The PDK used here is IHP SG13G2 with a modified .lib file: the timing, capacitance and power values were changed, while the .lef, .gds and wire RC files are unchanged. All results below are for the modified .lib, and differ from what the original PDK gives.

$ cat src/rtl/ts_tx_serializer.sv
// ts_tx_serializer: ordered-set FIFO feeding the lane encoder one symbol per cycle with K flags
module ts_tx_serializer #(
  parameter int DEPTH = 4,
  parameter int SKID  = 1,
  parameter int CNT_W = 16
) (
  input  logic             clk,
  input  logic             rst_n,
  input  logic             ts_valid,
  input  logic [127:0]     ts,
  output logic             ts_tx_fifo_full,
  input  logic             flush,
  input  logic             tx_ready,
  output logic [7:0]       tx_sym,
  output logic             tx_k,
  output logic             tx_sym_valid,
  output logic             tx_os_start,
  output logic             overflow,
  output logic [CNT_W-1:0] os_sent_cnt
);
  localparam int AW = $clog2(DEPTH);
  localparam logic [AW:0] DEPTH_N = (AW+1)'(DEPTH);
  localparam logic [AW:0] THRESH  = (AW+1)'(DEPTH - SKID);
  typedef enum logic {IDLE, SEND} state_t;
  state_t state, state_nx;
  logic [127:0] mem [DEPTH];
  logic [127:0] shreg;
  logic [AW-1:0] rd_ptr, wr_ptr;
  logic [AW:0] count, count_nx;
  logic [3:0] idx;
  logic adv, last, pop, push;
  assign adv      = state == SEND && tx_ready;
  assign last     = adv && idx == 4'd15;
  // pop tests the pre-write count, so a same-cycle write never feeds the pop
  assign pop      = !flush && count != '0 && (state == IDLE || last);
  assign push     = ts_valid && !flush && (count != DEPTH_N || pop);
  assign count_nx = flush ? '0 : count + (AW+1)'(push) - (AW+1)'(pop);
  always_ff @(posedge clk or negedge rst_n)
    if (!rst_n) state <= IDLE;
    else state <= state_nx;
  always_comb
    state_nx = state == IDLE ? (pop ? SEND : IDLE) : (last && !pop ? IDLE : SEND);
  always_comb begin
    tx_sym_valid = state == SEND;
    tx_sym       = tx_sym_valid ? shreg[127:120] : 8'h00;
    tx_os_start  = tx_sym_valid && idx == 4'd0;
    tx_k         = tx_sym_valid && (idx == 4'd0 || ((idx == 4'd1 || idx == 4'd2) && tx_sym == 8'hF7));
  end
  always_ff @(posedge clk)
    if (push) mem[wr_ptr] <= ts;
  always_ff @(posedge clk or negedge rst_n)
    if (!rst_n) begin
      rd_ptr          <= '0;
      wr_ptr          <= '0;
      count           <= '0;
      shreg           <= '0;
      idx             <= '0;
      ts_tx_fifo_full <= 1'b0;
      overflow        <= 1'b0;
      os_sent_cnt     <= '0;
    end else begin
      wr_ptr          <= wr_ptr + AW'(push);
      rd_ptr          <= flush ? wr_ptr : rd_ptr + AW'(pop);
      count           <= count_nx;
      ts_tx_fifo_full <= count_nx >= THRESH;
      overflow        <= overflow | (ts_valid & ~flush & ~push);
      if (last && os_sent_cnt != '1) os_sent_cnt <= os_sent_cnt + CNT_W'(1);
      shreg           <= pop ? mem[rd_ptr] : adv ? {shreg[119:0], 8'h00} : shreg;
      idx             <= pop ? 4'd0 : adv ? idx + 4'd1 : idx;
    end
endmodule

$ cat config.mk
export PLATFORM = ihp-sg13g2
export DESIGN_NAME = ts_tx_serializer
export DESIGN_NICKNAME = d
export VERILOG_FILES = /design/src/rtl/ts_tx_serializer.sv
export SDC_FILE = /design/constraint.sdc
export NUM_CORES = 1
export LEC_CHECK = 0
export BUFFER_PORTS_ARGS = -buffer_cell sg13g2_buf_2
export CAP_MARGIN = 20
export CORE_MARGIN = 20
export CORE_UTILIZATION = 44
export CTS_CLUSTER_SIZE = 6
export DETAILED_ROUTE_END_ITERATION = 10
export HOLD_SLACK_MARGIN = 0.08
export LIB_FILES = /design/modified/sg13g2_stdcell_typ_1p20V_25C.lib
export PLACE_DENSITY = 0.68
export REMOVE_ABC_BUFFERS = 1
export SLEW_MARGIN = 25
export SYNTH_ARGS = -nofsm -noshare
export SYNTH_HDL_FRONTEND = slang
export SYNTH_SLANG_ARGS = --single-unit
$ cat constraint.sdc
create_clock -name clk -period 1.25 [get_ports clk]
set_input_delay 0.0625 -clock clk [delete_from_list [all_inputs] [get_ports clk]]
set_output_delay 0.0625 -clock clk [all_outputs]
set_load 0.01 [all_outputs]
$ cat ihp-sg13g2_excerpts/config.mk
# Some lines of ihp-sg13g2/config.mk
# A value set with ?= is a default, which the design's own settings replace.
export DONT_USE_CELLS += \
sg13g2_lgcp_1 \
sg13g2_sighold \
sg13g2_slgcp_1 \
sg13g2_dfrbp_2
export MIN_ROUTING_LAYER    ?= Metal2
export MAX_ROUTING_LAYER    ?= Metal5
$ cat ihp-sg13g2_excerpts/tech.lef
# Some lines of ihp-sg13g2/lef/sg13g2_tech.lef
LAYER Metal1
  TYPE ROUTING ;
  DIRECTION HORIZONTAL ;
  PITCH 0.42 ;
  WIDTH 0.16 ;
END Metal1
LAYER Metal2
  TYPE ROUTING ;
  DIRECTION VERTICAL ;
  PITCH 0.48 ;
  WIDTH 0.20 ;
END Metal2
LAYER Metal3
  TYPE ROUTING ;
  DIRECTION HORIZONTAL ;
  PITCH 0.42 ;
  WIDTH 0.20 ;
END Metal3
LAYER Metal4
  TYPE ROUTING ;
  DIRECTION VERTICAL ;
  PITCH 0.48 ;
  WIDTH 0.20 ;
END Metal4
LAYER Metal5
  TYPE ROUTING ;
  DIRECTION HORIZONTAL ;
  PITCH 0.42 ;
  WIDTH 0.20 ;
END Metal5
# Some lines of ihp-sg13g2/lef/sg13g2_stdcell.lef
SITE CoreSite
  CLASS CORE ;
  SIZE 0.48 BY 3.78 ;
END CoreSite
$ cat ihp-sg13g2_excerpts/setRC.tcl
# Some lines of ihp-sg13g2/setRC.tcl
# Resistance in kohm and capacitance in pF, per um of wire. Final timing uses extracted values instead.
set_layer_rc -layer Metal2 -resistance 2.53519E-03 -capacitance 1.69121E-04
set_layer_rc -layer Metal3 -resistance 1.54329E-03 -capacitance 1.82832E-04
set_layer_rc -layer Metal4 -resistance 6.31424E-04 -capacitance 1.66454E-04
set_layer_rc -layer Metal5 -resistance 6.84051E-04 -capacitance 8.57431E-05
set_wire_rc -signal -resistance 2.07259E-03 -capacitance 1.73072E-04
set_wire_rc -clock -resistance 2.48603E-03 -capacitance 1.44812E-04
$ cat ihp-sg13g2_excerpts/modified/cells.lib
/* modified .lib (not the original values) */
/* An excerpt, not the whole library; the values are the modified ones that the flow read. Cells:
   for some kinds of gate, the type with the most instances after synthesis of run 1. It also covers
   part of the worst setup path after layout of run 1. Some of that path's arcs have their delay
   table, with only the index points near the path's slews and loads. Of an arc's conditions, only
   those that set its delay on the path are kept. The other tables are samples, cut to their first
   index points. Everything else is left out. */
/* /design/modified/sg13g2_stdcell_typ_1p20V_25C.lib (modified) */
library (sg13g2_stdcell_typ_1p20V_25C) {
  delay_model : table_lookup;
  capacitive_load_unit (1,pf);
  leakage_power_unit : "1pW";
  time_unit : "1ns";
  voltage_unit : "1V";
  nom_voltage : 1.2;
  power_lut_template (POWER_7x7ds1) {
    variable_1 : input_transition_time;
    variable_2 : total_output_net_capacitance;
  }
  lu_table_template (TIMING_DELAY_7x7ds1) {
    variable_1 : input_net_transition;
    variable_2 : total_output_net_capacitance;
  }
  power_lut_template (passive_POWER_7x1ds1) {
    variable_1 : input_transition_time;
  }
  cell (sg13g2_a21oi_1) {
    area : 9.072;
    pin (Y) {
      direction : "output";
      function : "!((A1*A2)+B1)";
      max_capacitance : 0.3;
      timing () {
        related_pin : "A2";
        timing_sense : negative_unate;
        timing_type : combinational;
        cell_fall (TIMING_DELAY_7x7ds1) {
          index_1 ("0.0186, 0.0966");
          index_2 ("0.0234, 0.039");
          values ( \
            "0.0787985, 0.115284", \
            "0.100082, 0.136871" \
          );
        }
      }
    }
    pin (A1) {
      direction : "input";
      capacitance : 0.00253169;
      rise_capacitance : 0.00250817;
      fall_capacitance : 0.00255521;
    }
    pin (A2) {
      direction : "input";
      capacitance : 0.00256157;
      rise_capacitance : 0.00260049;
      fall_capacitance : 0.00252265;
    }
    pin (B1) {
      direction : "input";
      capacitance : 0.00241776;
      rise_capacitance : 0.00247699;
      fall_capacitance : 0.00235854;
    }
  }
  cell (sg13g2_a221oi_1) {
    area : 14.5152;
    cell_leakage_power : 271.512;
    pin (Y) {
      direction : "output";
      function : "!((A1*A2)+(B1*B2)+C1)";
      max_capacitance : 0.3;
      timing () {
        related_pin : "C1";
        timing_sense : negative_unate;
        timing_type : combinational;
        when : "(!A1 * !A2 * B1 * !B2)";
        cell_fall (TIMING_DELAY_7x7ds1) {
          index_1 ("0.0966, 0.174");
          index_2 ("0.001, 0.0234, 0.039");
          values ( \
            "0.0286403, 0.0702479, 0.091591", \
            "0.0363621, 0.0902578, 0.11521" \
          );
        }
      }
      internal_power () {
        related_pin : "C1";
        rise_power (POWER_7x7ds1) {
          index_1 ("0.0186, 0.0966, 0.174");
          index_2 ("0.001, 0.0234");
          values ( \
            "0.00618433, 0.00670285", \
            "0.00594657, 0.00630627", \
            "0.00616992, 0.00631449" \
          );
        }
      }
    }
    pin (A1) {
      direction : "input";
      capacitance : 0.0024919;
      rise_capacitance : 0.00247065;
      fall_capacitance : 0.00251315;
    }
    pin (A2) {
      direction : "input";
      capacitance : 0.00252207;
      rise_capacitance : 0.00256264;
      fall_capacitance : 0.00248152;
    }
    pin (B1) {
      direction : "input";
      capacitance : 0.00245661;
      rise_capacitance : 0.00244962;
      fall_capacitance : 0.00246359;
    }
    pin (B2) {
      direction : "input";
      capacitance : 0.0025373;
      rise_capacitance : 0.00259161;
      fall_capacitance : 0.00248299;
    }
    pin (C1) {
      direction : "input";
      capacitance : 0.00239896;
      rise_capacitance : 0.00246403;
      fall_capacitance : 0.00233388;
    }
  }
  cell (sg13g2_and2_1) {
    area : 9.072;
    cell_leakage_power : 342.649;
    pin (X) {
      direction : "output";
      function : "(A*B)";
      max_capacitance : 0.3;
    }
    pin (A) {
      direction : "input";
      capacitance : 0.00216118;
      rise_capacitance : 0.00216271;
      fall_capacitance : 0.00215963;
    }
    pin (B) {
      direction : "input";
      capacitance : 0.0021557;
      rise_capacitance : 0.00220107;
      fall_capacitance : 0.00211033;
    }
  }
  cell (sg13g2_and4_1) {
    area : 14.5152;
    pin (X) {
      direction : "output";
      function : "(A*B*C*D)";
      max_capacitance : 0.3;
      timing () {
        related_pin : "A";
        timing_sense : positive_unate;
        timing_type : combinational;
        cell_rise (TIMING_DELAY_7x7ds1) {
          index_1 ("0.0186, 0.0966");
          index_2 ("0.001, 0.0234");
          values ( \
            "0.0819238, 0.141588", \
            "0.103579, 0.163737" \
          );
        }
      }
    }
    pin (A) {
      direction : "input";
      capacitance : 0.0020143;
      rise_capacitance : 0.00200294;
      fall_capacitance : 0.00202567;
    }
    pin (B) {
      direction : "input";
      capacitance : 0.00212142;
      rise_capacitance : 0.00215072;
      fall_capacitance : 0.00209211;
    }
    pin (C) {
      direction : "input";
      capacitance : 0.00211751;
      rise_capacitance : 0.00215472;
      fall_capacitance : 0.0020803;
    }
    pin (D) {
      direction : "input";
      capacitance : 0.00212428;
      rise_capacitance : 0.00216951;
      fall_capacitance : 0.00207903;
    }
  }
  cell (sg13g2_buf_1) {
    area : 7.2576;
    pin (X) {
      direction : "output";
      function : "A";
      max_capacitance : 0.3;
      timing () {
        related_pin : "A";
        timing_sense : positive_unate;
        timing_type : combinational;
        cell_fall (TIMING_DELAY_7x7ds1) {
          index_1 ("0.0186, 0.0966");
          index_2 ("0.0234, 0.039");
          values ( \
            "0.0787604, 0.104225", \
            "0.103759, 0.129272" \
          );
        }
      }
    }
    pin (A) {
      direction : "input";
      capacitance : 0.00212759;
      rise_capacitance : 0.00215517;
      fall_capacitance : 0.00210001;
    }
  }
  cell (sg13g2_buf_2) {
    area : 9.072;
    pin (X) {
      direction : "output";
      function : "A";
      max_capacitance : 0.6;
      timing () {
        related_pin : "A";
        timing_sense : positive_unate;
        timing_type : combinational;
        cell_rise (TIMING_DELAY_7x7ds1) {
          index_1 ("0.0186, 0.0966, 0.174");
          index_2 ("0.001, 0.0468");
          values ( \
            "0.0409299, 0.0921275", \
            "0.0682611, 0.120248", \
            "0.0859451, 0.139013" \
          );
        }
      }
    }
    pin (A) {
      direction : "input";
      capacitance : 0.0024621;
      rise_capacitance : 0.00250322;
      fall_capacitance : 0.00242099;
    }
  }
  cell (sg13g2_buf_8) {
    area : 23.5872;
    cell_leakage_power : 1884.12;
    pin (X) {
      direction : "output";
      function : "A";
      max_capacitance : 2.4;
    }
    pin (A) {
      direction : "input";
      capacitance : 0.00805183;
      rise_capacitance : 0.00818632;
      fall_capacitance : 0.00791736;
    }
  }
  cell (sg13g2_dfrbpq_1) {
    area : 48.9888;
    cell_leakage_power : 1005.72;
    pin (Q) {
      direction : "output";
      function : "IQ";
      max_capacitance : 0.3;
      timing () {
        related_pin : "CLK";
        timing_sense : non_unate;
        timing_type : rising_edge;
        cell_rise (TIMING_DELAY_7x7ds1) {
          index_1 ("0.0186, 0.0966");
          index_2 ("0.001, 0.0234");
          values ( \
            "0.0797191, 0.112994", \
            "0.0988803, 0.132448" \
          );
        }
      }
    }
    pin (CLK) {
      direction : "input";
      capacitance : 0.00265889;
      rise_capacitance : 0.00285058;
      fall_capacitance : 0.00243526;
      internal_power () {
        rise_power (passive_POWER_7x1ds1) {
          index_1 ("0.0186, 0.0966, 0.174");
          values ( \
            "0.020768, 0.0200417, 0.0200914" \
          );
        }
      }
    }
    pin (D) {
      direction : "input";
      capacitance : 0.00136284;
      rise_capacitance : 0.00135315;
      fall_capacitance : 0.00137253;
    }
    pin (RESET_B) {
      direction : "input";
      capacitance : 0.00488319;
      rise_capacitance : 0.00489273;
      fall_capacitance : 0.00487524;
    }
    ff (IQ,IQN) {
      clear : "RESET_B'";
      clocked_on : "CLK";
      next_state : "D";
    }
  }
  cell (sg13g2_inv_1) {
    area : 5.4432;
    cell_leakage_power : 115.926;
    pin (Y) {
      direction : "output";
      function : "!(A)";
      max_capacitance : 0.3;
      timing () {
        related_pin : "A";
        timing_sense : negative_unate;
        timing_type : combinational;
        cell_rise (TIMING_DELAY_7x7ds1) {
          index_1 ("0.0186, 0.0966, 0.174");
          index_2 ("0.001, 0.0234");
          values ( \
            "0.01748, 0.0721624", \
            "0.0338584, 0.108272", \
            "0.0420404, 0.136876" \
          );
        }
      }
    }
    pin (A) {
      direction : "input";
      capacitance : 0.00217926;
      rise_capacitance : 0.00221859;
      fall_capacitance : 0.00213994;
    }
  }
  cell (sg13g2_mux2_1) {
    area : 18.144;
    cell_leakage_power : 364.582;
    pin (X) {
      direction : "output";
      function : "(!S*A0)+(S*A1)";
      max_capacitance : 0.3;
      timing () {
        related_pin : "A0";
        timing_sense : positive_unate;
        timing_type : combinational;
        cell_rise (TIMING_DELAY_7x7ds1) {
          index_1 ("0.0186, 0.0966, 0.174");
          index_2 ("0.001, 0.0234");
          values ( \
            "0.0451022, 0.0854183", \
            "0.0653764, 0.105882", \
            "0.0791729, 0.120189" \
          );
        }
      }
      internal_power () {
        related_pin : "S";
        rise_power (POWER_7x7ds1) {
          index_1 ("0.0186, 0.0966, 0.174");
          index_2 ("0.001, 0.0234");
          values ( \
            "0.0147044, 0.0153209", \
            "0.0145564, 0.0151417", \
            "0.0145059, 0.0149765" \
          );
        }
      }
    }
    pin (A0) {
      direction : "input";
      capacitance : 0.00239127;
      rise_capacitance : 0.00242779;
      fall_capacitance : 0.00235475;
    }
    pin (A1) {
      direction : "input";
      capacitance : 0.00248076;
      rise_capacitance : 0.00251713;
      fall_capacitance : 0.0024444;
    }
    pin (S) {
      direction : "input";
      capacitance : 0.00434327;
      rise_capacitance : 0.00438307;
      fall_capacitance : 0.00430347;
    }
  }
  cell (sg13g2_nand2_1) {
    area : 7.2576;
    cell_leakage_power : 136.493;
    pin (Y) {
      direction : "output";
      function : "!(A*B)";
      max_capacitance : 0.3;
      timing () {
        related_pin : "A";
        timing_sense : negative_unate;
        timing_type : combinational;
        cell_rise (TIMING_DELAY_7x7ds1) {
          index_1 ("0.0186, 0.0966");
          index_2 ("0.001, 0.0234, 0.039");
          values ( \
            "0.0122677, 0.0469046, 0.0702518", \
            "0.023601, 0.069937, 0.0941171" \
          );
        }
      }
    }
    pin (A) {
      direction : "input";
      capacitance : 0.00271277;
      rise_capacitance : 0.00275198;
      fall_capacitance : 0.00267357;
    }
    pin (B) {
      direction : "input";
      capacitance : 0.00279943;
      rise_capacitance : 0.00291027;
      fall_capacitance : 0.00268859;
    }
  }
  cell (sg13g2_nor3_1) {
    area : 9.072;
    cell_leakage_power : 241.514;
    pin (Y) {
      direction : "output";
      function : "!(A+B+C)";
      max_capacitance : 0.3;
      timing () {
        related_pin : "B";
        timing_sense : negative_unate;
        timing_type : combinational;
        cell_rise (TIMING_DELAY_7x7ds1) {
          index_1 ("0.0186, 0.0966, 0.174");
          index_2 ("0.001, 0.0234, 0.039");
          values ( \
            "0.0627693, 0.237745, 0.358098", \
            "0.084905, 0.263027, 0.383703", \
            "0.0989322, 0.286117, 0.406864" \
          );
        }
      }
    }
    pin (A) {
      direction : "input";
      capacitance : 0.00289054;
      rise_capacitance : 0.00285132;
      fall_capacitance : 0.00292975;
    }
    pin (B) {
      direction : "input";
      capacitance : 0.00290137;
      rise_capacitance : 0.00289214;
      fall_capacitance : 0.0029106;
    }
    pin (C) {
      direction : "input";
      capacitance : 0.00278281;
      rise_capacitance : 0.00285713;
      fall_capacitance : 0.00270849;
    }
  }
  cell (sg13g2_o21ai_1) {
    area : 9.072;
    cell_leakage_power : 254.546;
    pin (Y) {
      direction : "output";
      function : "!((A1+A2)*B1)";
      max_capacitance : 0.3;
      timing () {
        related_pin : "A1";
        timing_sense : negative_unate;
        timing_type : combinational;
        cell_rise (TIMING_DELAY_7x7ds1) {
          index_1 ("0.0186, 0.0966, 0.174");
          index_2 ("0.001, 0.0234, 0.039");
          values ( \
            "0.0588205, 0.196792, 0.291266", \
            "0.0839065, 0.225308, 0.320031", \
            "0.100218, 0.249713, 0.344783" \
          );
        }
      }
    }
    pin (A1) {
      direction : "input";
      capacitance : 0.00320297;
      rise_capacitance : 0.00329097;
      fall_capacitance : 0.00311497;
    }
    pin (A2) {
      direction : "input";
      capacitance : 0.00317357;
      rise_capacitance : 0.00335116;
      fall_capacitance : 0.00299598;
    }
    pin (B1) {
      direction : "input";
      capacitance : 0.00304915;
      rise_capacitance : 0.00313464;
      fall_capacitance : 0.00296366;
    }
  }
  cell (sg13g2_or3_1) {
    area : 12.7008;
    cell_leakage_power : 174.35;
    pin (X) {
      direction : "output";
      function : "(A+B+C)";
      max_capacitance : 0.3;
      timing () {
        related_pin : "A";
        timing_sense : positive_unate;
        timing_type : combinational;
        cell_rise (TIMING_DELAY_7x7ds1) {
          index_1 ("0.0186, 0.0966, 0.174");
          index_2 ("0.001, 0.0234");
          values ( \
            "0.0548729, 0.112367", \
            "0.0896257, 0.147455", \
            "0.113253, 0.172011" \
          );
        }
      }
    }
    pin (A) {
      direction : "input";
      capacitance : 0.00179002;
      rise_capacitance : 0.00179732;
      fall_capacitance : 0.00178273;
    }
    pin (B) {
      direction : "input";
      capacitance : 0.00174406;
      rise_capacitance : 0.00176942;
      fall_capacitance : 0.00171871;
    }
    pin (C) {
      direction : "input";
      capacitance : 0.00165813;
      rise_capacitance : 0.00172458;
      fall_capacitance : 0.00159168;
    }
  }
  cell (sg13g2_tiehi) {
    area : 7.2576;
    cell_leakage_power : 85.9378;
    pin (L_HI) {
      direction : "output";
      function : "1";
    }
  }
  cell (sg13g2_xnor2_1) {
    area : 14.5152;
    cell_leakage_power : 412.906;
    pin (Y) {
      direction : "output";
      function : "!(A^B)";
      max_capacitance : 0.3;
      timing () {
        related_pin : "A";
        timing_sense : non_unate;
        timing_type : combinational;
        cell_rise (TIMING_DELAY_7x7ds1) {
          index_1 ("0.0186, 0.0966, 0.174");
          index_2 ("0.001, 0.0234");
          values ( \
            "0.0505884, 0.173366", \
            "0.0762022, 0.203282", \
            "0.0921139, 0.229121" \
          );
        }
      }
    }
    pin (A) {
      direction : "input";
      capacitance : 0.00500339;
      rise_capacitance : 0.00503293;
      fall_capacitance : 0.00497385;
    }
    pin (B) {
      direction : "input";
      capacitance : 0.0045286;
      rise_capacitance : 0.00454755;
      fall_capacitance : 0.00450964;
    }
  }
}
(results with the modified .lib)
# [After elaboration in Yosys (flattened, before gate mapping)]
# Memory sizes are Yosys's and may differ from the RTL's.
# Index checks and enable logic that the tools add are counted.
[op_classes] mux=12 n_eq_ne=6 bitwise_logic=6 addsub=6 order_cmp=1 reduce_logical=20
[op_table] cell="$mux W128" n=2
[op_table] cell="$add A16 B1 Y16 const B" n=1
[op_table] cell="$ne A16 B16 Y1 const B" n=1
[op_table] cell="$logic_and A1 B1 Y1" n=11
[op_table] cell="$eq A8 B8 Y1 const B" n=1
[op_table] cell="$mux W4" n=2
[op_table] cell="$mux W8" n=1
[op_table] cell="$mux W1" n=5
[op_table] cell="$add A2 B1 Y2" n=2
[op_table] cell="$add A4 B1 Y4 const B" n=1
[op_table] cell="$eq A4 B1 Y1 const B" n=1
[op_table] cell="$eq A4 B2 Y1 const B" n=1
[op_table] cell="$eq A4 B4 Y1 const B" n=1
[op_table] cell="$logic_not A4 Y1" n=1
[op_table] cell="$logic_or A1 B1 Y1" n=4
[op_table] cell="$add A3 B1 Y3" n=1
[op_table] cell="$ge A3 B2 Y1 const B" n=1
[op_table] cell="$mux W3" n=1
[op_table] cell="$ne A3 B3 Y1 const B" n=1
[op_table] cell="$not A1 Y1" n=3
[op_table] cell="$reduce_bool A3 Y1" n=1
[op_table] cell="$sub A3 B1 Y3" n=1
[op_table] cell="$and A1 B1 Y1" n=2
[op_table] cell="$logic_not A1 Y1" n=2
[op_table] cell="3 further kinds" n=3
[word_totals] mem_count=1 register_bits=158 input_bits=133 out_inout_bits=29 ramBits=512 elab_cells=61
[mem_list] name="mem" words=4 width=128 rd=1 rd_clocked_by_memory_dff=0 write_ports=1 line_no="26" source="logic [127:0] mem [DEPTH];"

# [Longest topological paths before layout]
# Gate-level depths: netlist of run 1.
[depth] depth_word=10 mapped_depth=10 mapped_depth_nobuf=4

# [Worst setup path after synthesis of run 1]
# No wires, ideal clock.
[synth_path] path_kind="flip-flop to flip-flop" from="register idx[1]" to="memory mem[1][100]" stages_incl_launch_ff=11 setup_time_ns=0.060 slack_ns=0.488 period_less_slack_ns=0.762 required_time_ns=1.190 arrival_time_ns=0.702 path_buffers=6 cell_sequence="dfrbpq_1 > buf_16 > and4_1 > buf_4 > a21oi_1 > buf_4 > a21oi_2 > buf_8 > buf_8 > buf_8 > mux2_1"
[synth_between] elab_chain_len=8
[synth_lines] item="from (decl)" line_no="30" source="logic [3:0] idx;"
[synth_lines] item="from (signal assigned)" line_no="69" source="idx <= pop ? 4'd0 : adv ? idx + 4'd1 : idx;"
[synth_lines] item="$eq A4 B4 Y1" line_no="33" source="assign last = adv && idx == 4'd15;"
[synth_lines] item="$logic_and A1 B1 Y1" line_no="33"
[synth_lines] item="$logic_or A1 B1 Y1" line_no="35" source="assign pop = !flush && count != '0 && (state == IDLE || last);"
[synth_lines] item="$logic_and A1 B1 Y1" line_no="35"
[synth_lines] item="$logic_or A1 B1 Y1" line_no="36" source="assign push = ts_valid && !flush && (count != DEPTH_N || pop);"
[synth_lines] item="$logic_and A1 B1 Y1" line_no="36"
[synth_lines] item="$mux W1" line_no="50" source="if (push) mem[wr_ptr] <= ts;"
[synth_lines] item="$mux W1 (not written as such)" line_no="50"
[synth_lines] item="to (decl)" line_no="26"
# No other way between the ends.

# [Final worst setup path of run 1]
[layout_path] from="input port tx_ready" to="register shreg[49]"
[layout_between] elab_chain_len=5 word_cells_on_any_way=6 classes_between="1 x mux; 5 x reduce/logical"
[layout_lines] item="from (decl)" line_no="13" source="input logic tx_ready,"
[layout_lines] item="$logic_and A1 B1 Y1 (*)" line_no="32" source="assign adv = state == SEND && tx_ready;"
[layout_lines] item="$logic_and A1 B1 Y1" line_no="33"
[layout_lines] item="$logic_or A1 B1 Y1" line_no="35"
[layout_lines] item="$logic_and A1 B1 Y1" line_no="35"
[layout_lines] item="$mux W128 or $reduce_bool A2 Y1 (tied branches)"
[layout_lines] item="to (signal assigned)" line_no="68" source="shreg <= pop ? mem[rd_ptr] : adv ? {shreg[119:0], 8'h00} : shreg;"
[layout_lines] item="to (decl)" line_no="27" source="logic [127:0] shreg;"
# Every way passes the cells marked *; elsewhere a longest branch is shown, timed or not.
# A chain may end at the register's enable or synchronous reset.

# [Cells and area after synthesis of run 1, for the excerpt's cell types]
[synth_cells_by_type] cell_type="dfrbpq_1" n=670 area_um2=32822.5
[synth_cells_by_type] cell_type="mux2_1" n=518 area_um2=9398.6
[synth_cells_by_type] cell_type="inv_1" n=131 area_um2=713.1
[synth_cells_by_type] cell_type="a221oi_1" n=123 area_um2=1785.4
[synth_cells_by_type] cell_type="nand2_1" n=97 area_um2=704.0
[synth_cells_by_type] cell_type="buf_8" n=62 area_um2=1462.4
[synth_cells_by_type] cell_type="buf_2" n=58 area_um2=526.2
[synth_cells_by_type] cell_type="nor3_1" n=50 area_um2=453.6
[synth_cells_by_type] cell_type="buf_1" n=44 area_um2=319.3
[synth_cells_by_type] cell_type="o21ai_1" n=17 area_um2=154.2
[synth_cells_by_type] cell_type="and2_1" n=13 area_um2=117.9
[synth_cells_by_type] cell_type="a21oi_1" n=12 area_um2=108.9
[synth_cells_by_type] cell_type="xnor2_1" n=7 area_um2=101.6
[synth_cells_by_type] cell_type="or3_1" n=4 area_um2=50.8
[synth_cells_by_type] cell_type="and4_1" n=1 area_um2=14.5
[synth_cells_by_type] cell_type="tiehi" n=1 area_um2=7.3
[synth_cells_by_type] cell_type="types not in the excerpt (20)" n=417 area_um2=8266.4
[synth_cells_by_type] cell_type="total" n=2225 area_um2=57006.6

# [Slew, load and delay along the final worst setup path of run 1]
# Extracted parasitics: loads include the wires, and delays are computed at the effective capacitance, not at the whole load.
[layout_launch] path_kind="input port to flip-flop" port_arrival_ns=0.0625
[layout_path_arcs] cell_type="dlygate4sd3_1" pins="A->X" edges="rise->rise" input_wire_delay_ns=0.0000 input_slew_ns=0.0001 fanout=1 load_pF=0.0108 cell_delay_ns=0.2696
[layout_path_arcs] cell_type="buf_2" pins="A->X" edges="rise->rise" input_wire_delay_ns=0.0002 input_slew_ns=0.0458 fanout=4 load_pF=0.0237 cell_delay_ns=0.0758
[layout_path_arcs] cell_type="and4_1" pins="A->X" edges="rise->rise" input_wire_delay_ns=0.0005 input_slew_ns=0.0427 fanout=5 load_pF=0.0211 cell_delay_ns=0.1420
[layout_path_arcs] cell_type="a21oi_1" pins="A2->Y" edges="rise->fall" input_wire_delay_ns=0.0003 input_slew_ns=0.0782 fanout=5 load_pF=0.0334 cell_delay_ns=0.1182
[layout_path_arcs] cell_type="buf_2" pins="A->X" edges="fall->fall" input_wire_delay_ns=0.0005 input_slew_ns=0.1166 fanout=6 load_pF=0.0372 cell_delay_ns=0.1113
[layout_path_arcs] cell_type="buf_1" pins="A->X" edges="fall->fall" input_wire_delay_ns=0.0014 input_slew_ns=0.0519 fanout=7 load_pF=0.0256 cell_delay_ns=0.0928
[layout_path_arcs] cell_type="buf_1" pins="A->X" edges="fall->fall" input_wire_delay_ns=0.0004 input_slew_ns=0.0625 fanout=8 load_pF=0.0318 cell_delay_ns=0.1062
[layout_path_arcs] cell_type="buf_1" pins="A->X" edges="fall->fall" input_wire_delay_ns=0.0007 input_slew_ns=0.0762 fanout=8 load_pF=0.0324 cell_delay_ns=0.1114
[layout_path_arcs] cell_type="nor3_1" pins="B->Y" edges="fall->rise" input_wire_delay_ns=0.0008 input_slew_ns=0.0774 fanout=1 load_pF=0.0070 cell_delay_ns=0.1266
[layout_path_arcs] cell_type="a221oi_1" pins="C1->Y" edges="rise->fall" input_wire_delay_ns=0.0001 input_slew_ns=0.1099 fanout=1 load_pF=0.0053 cell_delay_ns=0.0383
[layout_path_end] arrival_time_ns=1.2596 required_time_ns=1.4237 slack_ns=0.1641

(results with the modified .lib)
==> impl_metrics.py, run 1 <==
metrics = {
    "cells_and_area": {
        "area_growth_pct": 22.8,
        "utilization_pct": 54.8,
        "nFillCells": 6355,
        "fin_area_um2": 70000,
        "drive_gt1_share_pct": 12.0,
        "design.final.nets": 3416,
        "num_antenna_cells": 0,
        "final_cells": 3282,
    },
    "setup_path": {
        "worstSetupEndpointType": "flop",
        "critical_path_required_ns": 1.42,
        "rr_worst_depth": 8,
        "arrival_ns": 1.26,
        "crit_fanout": 8,
        "startpoint_type": "primary input",
        "worstSetupPathType": "in -> reg",
    },
    "hold_path": {
        "holdCritPathClass": "reg -> reg",
        "whs_path_depth": 1,
    },
    "route": {
        "wl_per_cell_um": 31.6,
        "via_count": 19877,
        "wl_metal4_um": 1690,
        "ant_nets": 0,
        "dr.pass1.iters": 6,
        "drt-initial-drc-count": 1045,
        "drc_errors": 0,
        "avgViaCountPerCell": 6.06,
        "drt-total-wl_um": 104000,
        "wl_metal2_um": 53100,
        "metal3WireLength_um": 49000,
    },
    "timing": {
        "skew_ns": 0.0122,
        "fin_crit_sh_pct": 86.9,
        "relSlewSlack_pct": 88.4,
        "finalHoldViolCount": 0,
        "whs_ns": 0.148,
        "setup-violations-final": 0,
        "worst_pin_slew_ns": 0.291,
        "fmaxAchievable_mhz": 921,
        "rsz0062_at_grt": "no",
        "finalMaxSlewViolations": 0,
        "fin_ws_ns": 0.164,
        "min_period_ns": 1.09,
        "setup_tns_ns": 0,
        "drv_fanout": 1,
    },
    "pwr": {
        "ir_worst_vdd_uv": 53400,
        "clkPwrFrac_pct": 23.3,
        "p_total_mw": 144,
        "p_int_mw": 126,
        "p_leak_nw": 6770,
        "switchingPower_mw": 17.9,
        "p_per_area_nw_per_um2": 2050,
        "swShare_pct": 12.4,
        "p_comb_share_pct": 18.6,
        "p_seq_share_pct": 58.1,
    },
    "synth": {
        "synth-seq-cells": 670,
        "yosys.area.top_type_share_pct": 57.6,
        "ys_types": 36,
        "synth_cells": 2225,
        "synth_warnings": 1,
        "synth_area_leaders": "dfrbpq_1 58%, mux2_1 16%, mux4_1 8.6%, a221oi_1 3.1%, buf_8 2.6%",
        "synth_area_um2": 57000,
        "syn-mean-instance-area_um2": 25.6,
        "synth_top_area_cell": "dfrbpq_1",
        "yosysSeqAreaShare_pct": 57.6,
    },
    "placement": {
        "dp_hpwl_um": 78600,
        "portBuffers": 161,
        "detailedPlace.worstSlack_ns": 0.218,
        "place.gp.congestion": 0.506,
        "placed_cells": 3019,
        "dpl_cell_area_um2": 62000,
    },
    "clock_network": {
        "cts.repair.resized": 0,
        "postCtsSetupBuffers": 0,
        "clkTransAtPathRegs_ns": 0.02,
        "clock_tree.root_cell": "buf_16",
        "cts_tree": "done",
        "cts.sinks": 670,
        "cts_buffers": 129,
        "clk_latency_ns": 0.24,
        "cts.htree.levels": 4,
        "cts_hold_buf": 133,
        "clockBufferDepth": 3,
    },
    "floorplanning": {
        "row_count": 94,
        "initial_core_util_pct": 44.6,
        "die-area_um2": 160000,
        "nWellTaps": 0,
        "die_w_um": 400,
        "core-area_um2": 128000,
        "pin_count": 162,
        "die_h_um": 400,
    },
    "run_status": {
        "violations": "fanout limit",
        "outcome": "finished with violations",
    },
    "global_routing": {
        "grt-ovfl-total": 0,
        "grt_pass1_vias": 22121,
        "grt_pass1_wl_um": 160000,
        "grt_max_degree": 17,
        "antenna_found_initial": 0,
        "grtUsageTotal_pct": 8.44,
    },
    "run": {
        "maxCapViolCount": 0,
    },
}
cells by family after synthesis:
group	synth area share, %
other	0.0127
buffers and inverters	6.60
XOR/XNOR	0.306
AO/OA/AOI/OAI	3.78
AND/OR/NAND/NOR	6.68
flip-flops	57.6
multiplexers	25.0
sequential cells by signal, indices dropped and copies added, names as in the netlist:
register,flops
os_sent_cnt,16
mem,512
ts_tx_fifo_full,1
rd_ptr,2
overflow,1
wr_ptr,2
idx,4
tx_sym_valid,1
shreg,128
count,3
synth_stat cells, drive strengths merged:
cell / n
mux4: 128
and4: 1
nor2b: 8
tiehi: 1
nand2b: 3
dfrbpq: 670
xnor2: 7
nor3: 51
nor4: 8
xor2: 5
and2: 13
buf: 211
nand3b: 84
nand2: 98
o21ai: 17
a221oi: 123
or3: 6
nand3: 93
inv: 131
mux2: 518
nor2: 11
a22oi: 1
a21oi: 16
nand4: 12
or2: 6
a21o: 3
cell usage in the layout, fill, tap and decap left out, types with 13 or more instances in the layout:
| cell | n |
|---|---|
| and2_1 | 13 |
| inv_1 | 131 |
| nand3_1 | 93 |
| buf_1 | 243 |
| nand2_1 | 97 |
| mux2_1 | 518 |
| o21ai_1 | 17 |
| buf_16 | 129 |
| nand3b_1 | 84 |
| a221oi_1 | 123 |
| dlygate4sd3_1 | 133 |
| dfrbpq_1 | 670 |
| nor3_1 | 50 |
| mux4_1 | 128 |
| buf_2 | 221 |
| buf_4 | 18 |
| tiehi | 512 |
power groups by stage:
stage                     Sequential [mW]  Combinational (mW)  Clock [mW]
after floorplan                      83.3                20.7           0
after global placement               83.3                25.9           0
after detailed placement             83.8                26.2           0
after CTS                            83.5                26.9        33.6
after global routing                 84.2                28.5        34.5
final                                83.4                26.7        33.5
final timing paths:
check	startpoint	to	slack, ns
min in group asynchronous	rst_n	shreg[64]	0.35
min reg2reg	overflow	overflow	0.15
max	tx_ready	shreg[49]	0.16
min	overflow	overflow	0.15
max in group asynchronous	rst_n	shreg[9]	0.54
max reg2reg	idx[1]	shreg[49]	0.21
per-layer routing:
| metal | global-route usage [%] | up-vias | share of wire [%] |
|---|---|---|---|
| Metal4 | 0.0131 | 10 | 1.6 |
| Metal2 | 19.7 | 9129 | 51 |
| Metal3 | 14.5 | 301 | 47 |
| Metal5 | 0 | - | 0.045 |
| Metal1 | - | 10437 | - |
final cells by class:
class                      instances  area [um2]  share of cell area (%)
clock inverter                     1        7.26                  0.0104
clock buffer                     129        5850                    8.36
inverter                         131         713                    1.02
multi-input combinational       1212       20400                    29.2
tie                              512        3720                    5.31
sequential                       670       32800                    46.9
timing repair buffer             627        6480                    9.26
worst max-delay path, cell delays in order:
cell and delay, ns:
dlygate4sd3_1 0.27, buf_2 0.08, and4_1 0.14, a21oi_1 0.12, buf_2 0.11, buf_1 0.09
buf_1 0.11, buf_1 0.11, nor3_1 0.13, a221oi_1 0.04
No activity file was read; power rests on OpenSTA's default activity.
==> run 2: changes to the inputs <==
--- a/config.mk
+++ b/config.mk
@@ -13,7 +13,7 @@
 export DETAILED_ROUTE_END_ITERATION = 10
 export HOLD_SLACK_MARGIN = 0.08
 export LIB_FILES = /design/modified/sg13g2_stdcell_typ_1p20V_25C.lib
-export PLACE_DENSITY = 0.68
+export PLACE_DENSITY = 0.7
 export REMOVE_ABC_BUFFERS = 1
 export SLEW_MARGIN = 25
 export SYNTH_ARGS = -nofsm -noshare
==> constraint.sdc (replaced) <==
create_clock -name clk -period 0.9 [get_ports clk]
set_input_delay 0.045 -clock clk [delete_from_list [all_inputs] [get_ports clk]]
set_output_delay 0.045 -clock clk [all_outputs]
set_load 0.01 [all_outputs]
(results with the modified .lib)
==> run 2 against run 1 <==
Effect of this change: the run still ends with fanout limit unresolved; clock-buffer cell count is the same; highest routed layer unchanged; critical path type unchanged; setup slack lost 0.13 ns; sequential power grew 39%.
==> impl_metrics.py, run 2 (same netlist as run 1, synthesis figures left out) <==
metrics = {
    "pwr": {
        "p_leak_nw": 6750,
        "p_per_area_nw_per_um2": 2830,
        "ir_worst_vdd_uv": 56200,
    },
    "timing": {
        "fmaxAchievable_mhz": 1150,
        "setup-violations-final": 0,
        "relSlewSlack_pct": 89.5,
        "skew_ns": 0.00882,
        "drv_fanout": 1,
        "worst_pin_slew_ns": 0.263,
        "setup_tns_ns": 0,
        "min_period_ns": 0.871,
        "finalHoldViolCount": 0,
        "fin_crit_sh_pct": 96.7,
        "rsz0062_at_grt": "yes",
        "finalMaxSlewViolations": 0,
        "whs_ns": 0.141,
    },
    "route": {
        "via_count": 19865,
        "dr.pass1.iters": 4,
        "wl_per_cell_um": 31.8,
        "drt-total-wl_um": 105000,
        "drc_errors": 0,
        "avgViaCountPerCell": 6.00,
        "drt-initial-drc-count": 829,
        "ant_nets": 0,
    },
    "floorplanning": {
        "row_count": 94,
        "nWellTaps": 0,
        "pin_count": 162,
        "die-area_um2": 160000,
        "die_h_um": 400,
        "core-area_um2": 128000,
        "die_w_um": 400,
        "initial_core_util_pct": 44.6,
    },
    "setup_path": {
        "critical_path_required_ns": 1.07,
        "startpoint_type": "primary input",
        "setup.worst_path.start": "flush",
        "arrival_ns": 1.04,
        "crit_fanout": 8,
        "r2r_slack_ns": 0.06,
        "worstSetupPathType": "in -> reg",
        "r2r_start": "count[1]",
        "rr_worst_depth": 8,
        "worstSetupEndpointType": "flop",
    },
    "clock_network": {
        "clockBufferDepth": 3,
        "cts.htree.levels": 4,
        "clock_tree.root_cell": "buf_16",
        "clkTransAtPathRegs_ns": 0.02,
        "cts_tree": "done",
        "cts_buffers": 129,
        "cts.sinks": 670,
        "clk_latency_ns": 0.24,
    },
    "placement": {
        "portBuffers": 161,
        "dp_hpwl_um": 79000,
        "place.gp.congestion": 0.508,
    },
    "hold_path": {
        "holdCritPathClass": "reg -> reg",
        "hp-start": "overflow",
        "whs_path_depth": 1,
    },
    "run": {
        "maxCapViolCount": 0,
    },
    "cells_and_area": {
        "num_antenna_cells": 0,
        "largest_reg_flops": 512,
        "mostFrequentLayoutCell": "dfrbpq_1",
        "top_regs": "mem (512), shreg (128), os_sent_cnt (16)",
        "design.final.nets": 3444,
        "drive_gt1_share_pct": 14.6,
        "final_cell_mix": "670 x dfrbpq_1, 518 x mux2_1, 512 x tiehi",
        "top_register": "mem",
        "area_growth_pct": 25.0,
        "nFillCells": 6270,
    },
    "global_routing": {
        "grt_max_degree": 17,
        "grtUsageTotal_pct": 8.56,
        "grt_pass1_vias": 22126,
        "grt_pass1_wl_um": 163000,
        "grt-ovfl-total": 0,
        "antenna_found_initial": 0,
    },
    "run_status": {
        "outcome": "finished with violations",
        "violations": "fanout limit",
    },
}
==> run 2: power by group <==
group          internal [mW]  switching [mW]
sequential               112            4.45
combinational           27.9            11.4
clock                   37.2            9.24
==> run 2: what timing repair did <==
item | CTS | global route
hold buffers | 133 | 0
pin swaps | 1 | 4
endpoints found under the hold margin | 572 | 0
setup buffers | 1 | 2
endpoints found under the setup margin | 3 | 161
gates resized for setup | 2 | 17
==> run 2: per-layer routing <==
layer	GRT usage [%]	wire length, um	vias up
Metal1	-	-	10498
Metal2	20.5	55500	9100
Metal3	14.3	48300	265
Metal4	0.0184	1370	2
Metal5	0	36	-
==> run 2: worst paths after layout <==
check / endpoint
worst max-delay path: shreg[18]
worst min-delay path: overflow
worst max register to register: shreg[86]
worst min register to register: overflow
max in group asynchronous: shreg[80]
min in group asynchronous: os_sent_cnt[6]
==> run 2: critical path, stage by stage <==
cell	delay, ns
dlygate4sd3_1	0.28
buf_2	0.09
nor2b_1	0.08
or3_1	0.16
buf_8	0.07
buf_8	0.06
buf_8	0.06
buf_1	0.09
a221oi_1	0.10
==> run 2: cell type report <==
class	count	area (um2)	share of cell area (%)
flip-flops and latches	670	32800	46.1
multi-input cells	1212	20500	28.7
repair buffers	655	7680	10.8
clock buffers	129	5850	8.21
tie cells	512	3720	5.22
inverters	131	713	1.00
clock inverters	1	7.26	0.0102
==> run 2: stage by stage <==
stage | util [%] | cell area [um2] | instances | worst slack (ns) | total power [mW]
final | 55.8 | 71200 | 3310 | 0.0294 | 202
after CTS | 55.7 | 71200 | 3308 | 0.00860 | 202
after detailed placement | 49.4 | 63100 | 3044 | 0.0213 | 155
after global placement | 49.4 | 63100 | 3042 | 0.0431 | 154
after global routing | 55.8 | 71200 | 3310 | -0.0122 | 207
after floorplan | - | 57700 | 2525 | -3.42 | 142
==> run 3: changes to the inputs <==
--- a/config.mk
+++ b/config.mk
@@ -7,7 +7,7 @@
 export LEC_CHECK = 0
 export BUFFER_PORTS_ARGS = -buffer_cell sg13g2_buf_2
 export CAP_MARGIN = 20
-export CORE_MARGIN = 20
+export CORE_MARGIN = 24
 export CORE_UTILIZATION = 44
 export CTS_CLUSTER_SIZE = 6
 export DETAILED_ROUTE_END_ITERATION = 10
(results with the modified .lib)
==> run 3 against run 2 <==
Effect of this change: die area grew 4.0%; clock-buffer cell count is the same; sequential share of layout area is essentially flat; maximum frequency shrank 4.6%; critical path depth grew 1; sequential power is essentially flat; cell area is essentially flat; the run ends with fanout limit, setup timing unresolved; utilization is essentially flat; non-clock buffer count grew 30.
==> impl_metrics.py, run 3 (same netlist as run 1, synthesis figures left out) <==
metrics = {
    "cells_and_area": {
        "utilization_pct": 55.8,
        "num_antenna_cells": 0,
        "final_cell_mix": "670 x dfrbpq_1, 518 x mux2_1, 512 x tiehi",
        "area_growth_pct": 25.0,
        "top_register": "mem",
        "nFillCells": 6209,
        "multiInputGateArea_um2": 20400,
        "mostFrequentLayoutCell": "dfrbpq_1",
        "final_cells": 3340,
        "seqCellArea_um2": 32800,
        "top_regs": "mem (512), shreg (128), os_sent_cnt (16)",
        "largest_reg_flops": 512,
        "fin_area_um2": 71200,
        "drive_gt1_share_pct": 14.6,
        "design.final.nets": 3474,
    },
    "route": {
        "ant_nets": 0,
        "via_count": 20139,
        "drc_errors": 0,
        "drt-total-wl_um": 106000,
        "wl_metal2_um": 56300,
        "avgViaCountPerCell": 6.03,
        "dr.pass1.iters": 4,
        "wl_per_cell_um": 31.9,
        "metal3WireLength_um": 48400,
        "wl_metal4_um": 1690,
        "drt-initial-drc-count": 966,
    },
    "pwr": {
        "swShare_pct": 12.3,
        "p_comb_share_pct": 19.2,
        "p_leak_nw": 6770,
        "p_per_area_nw_per_um2": 2820,
        "p_seq_share_pct": 57.7,
        "clkPwrFrac_pct": 23.1,
        "p_int_mw": 176,
        "ir_worst_vdd_uv": 55300,
        "switchingPower_mw": 24.8,
    },
    "clock_network": {
        "cts.htree.levels": 4,
        "clkTransAtPathRegs_ns": 0.02,
        "clk_latency_ns": 0.25,
        "cts_tree": "done",
        "cts_buffers": 129,
        "clock_tree.root_cell": "buf_16",
        "clockBufferDepth": 3,
        "cts.sinks": 670,
    },
    "timing": {
        "finalHoldViolCount": 0,
        "skew_ns": 0.0297,
        "setup-violations-final": 5,
        "drv_fanout": 1,
        "worst_pin_slew_ns": 0.223,
        "fmaxAchievable_mhz": 1100,
        "min_period_ns": 0.912,
        "finalMaxSlewViolations": 0,
        "fin_ws_ns": -0.0122,
        "fin_crit_sh_pct": 101,
        "relSlewSlack_pct": 91.1,
    },
    "placement": {
        "dpl_cell_area_um2": 62900,
        "place.gp.congestion": 0.506,
        "placed_cells": 3060,
        "portBuffers": 161,
        "dp_hpwl_um": 80500,
    },
    "setup_path": {
        "critical_path_required_ns": 1.07,
        "crit_top_cell": "buf_2",
        "critical_path.top_delay_family": "buffers and inverters",
        "r2r_slack_ns": 0.03,
        "worstSetupEndpointType": "flop",
        "arrival_ns": 1.09,
        "crit_chain": "dlygate4sd3_1, buf_2, nand4_1, o21ai_1, buf_2, buf_2, buf_4, buf_1, a221oi_1, nand3b_1",
        "cp_num_buf_inv": 6,
        "startpoint_type": "primary input",
        "cpMaxStageDelayCell": "dlygate4sd3_1",
        "max_stage_delay_ns": 0.27,
        "crit_fanout": 8,
        "worstSetupPathType": "in -> reg",
    },
    "run": {
        "maxCapViolCount": 0,
    },
    "global_routing": {
        "grt_pass1_vias": 22339,
        "antenna_found_initial": 0,
        "grt-ovfl-total": 0,
        "grt_max_degree": 17,
        "grt_pass1_wl_um": 163000,
        "grtUsageTotal_pct": 8.27,
    },
    "floorplanning": {
        "initial_core_util_pct": 44.6,
        "die_h_um": 408,
        "row_count": 94,
        "die_w_um": 408,
        "nWellTaps": 0,
        "core-area_um2": 128000,
        "die-area_um2": 166000,
        "pin_count": 162,
    },
    "run_status": {
        "violations": "fanout limit, setup timing",
        "outcome": "finished with violations",
    },
    "hold_path": {
        "holdCritPathClass": "reg -> reg",
    },
}
## run 3: through the flow
step                power (mW)  hold slack (ns)  worst slack, ns  TNS (ns)
global placement           153            0.138           0.0528         0
floorplan                  142           0.0945            -3.42   -945.06
finish                     201            0.141          -0.0122   -0.0163
CTS                        201           0.0983         0.000676         0
global route               206           0.0801          -0.0476    -0.851
detailed placement         154            0.142           0.0227         0
## run 3: cell type report
| cell class | instances | area share, % |
|---|---|---|
| sequential | 670 | 46.1 |
| multi-input combinational | 1212 | 28.7 |
| timing repair buffer | 685 | 10.8 |
| clock buffer | 129 | 8.21 |
| tie | 512 | 5.22 |
| inverter | 131 | 1.00 |
| clock inverter | 1 | 0.0102 |
## run 3: worst paths after layout
path	start	endpoint	depth (start not counted)
worst max-delay path	tx_ready	shreg[109]	10
worst min-delay path	overflow	overflow	1
worst max register to register	idx[2]	shreg[109]	8
worst min register to register	overflow	overflow	1
max in group asynchronous	rst_n	shreg[18]	5
min in group asynchronous	rst_n	rd_ptr[1]	3
## run 3: power by group through the flow
stage	clock [mW]	sequential, mW	combinational (mW)
after CTS	46.7	116	38.6
after global placement	0	116	37.1
final	46.5	116	38.6
after floorplan	0	116	26.5
after detailed placement	0	116	37.7
after global routing	47.9	117	41.1
## run 3: per-layer routing
layer | track usage [%] | part of all wire [%] | vias up
Metal1 | - | - | 10571
Metal2 | 19.8 | 53 | 9242
Metal3 | 13.7 | 45 | 322
Metal4 | 0.0732 | 1.6 | 4
Metal5 | 0 | 0.035 | -
## run 3: repair_timing
item,in CTS,in global routing
setup buffers,0,3
pin swaps,0,4
setup endpoints to repair,7,71
hold buffers,133,14
gates resized for setup,4,13
endpoints found under the hold margin,541,37
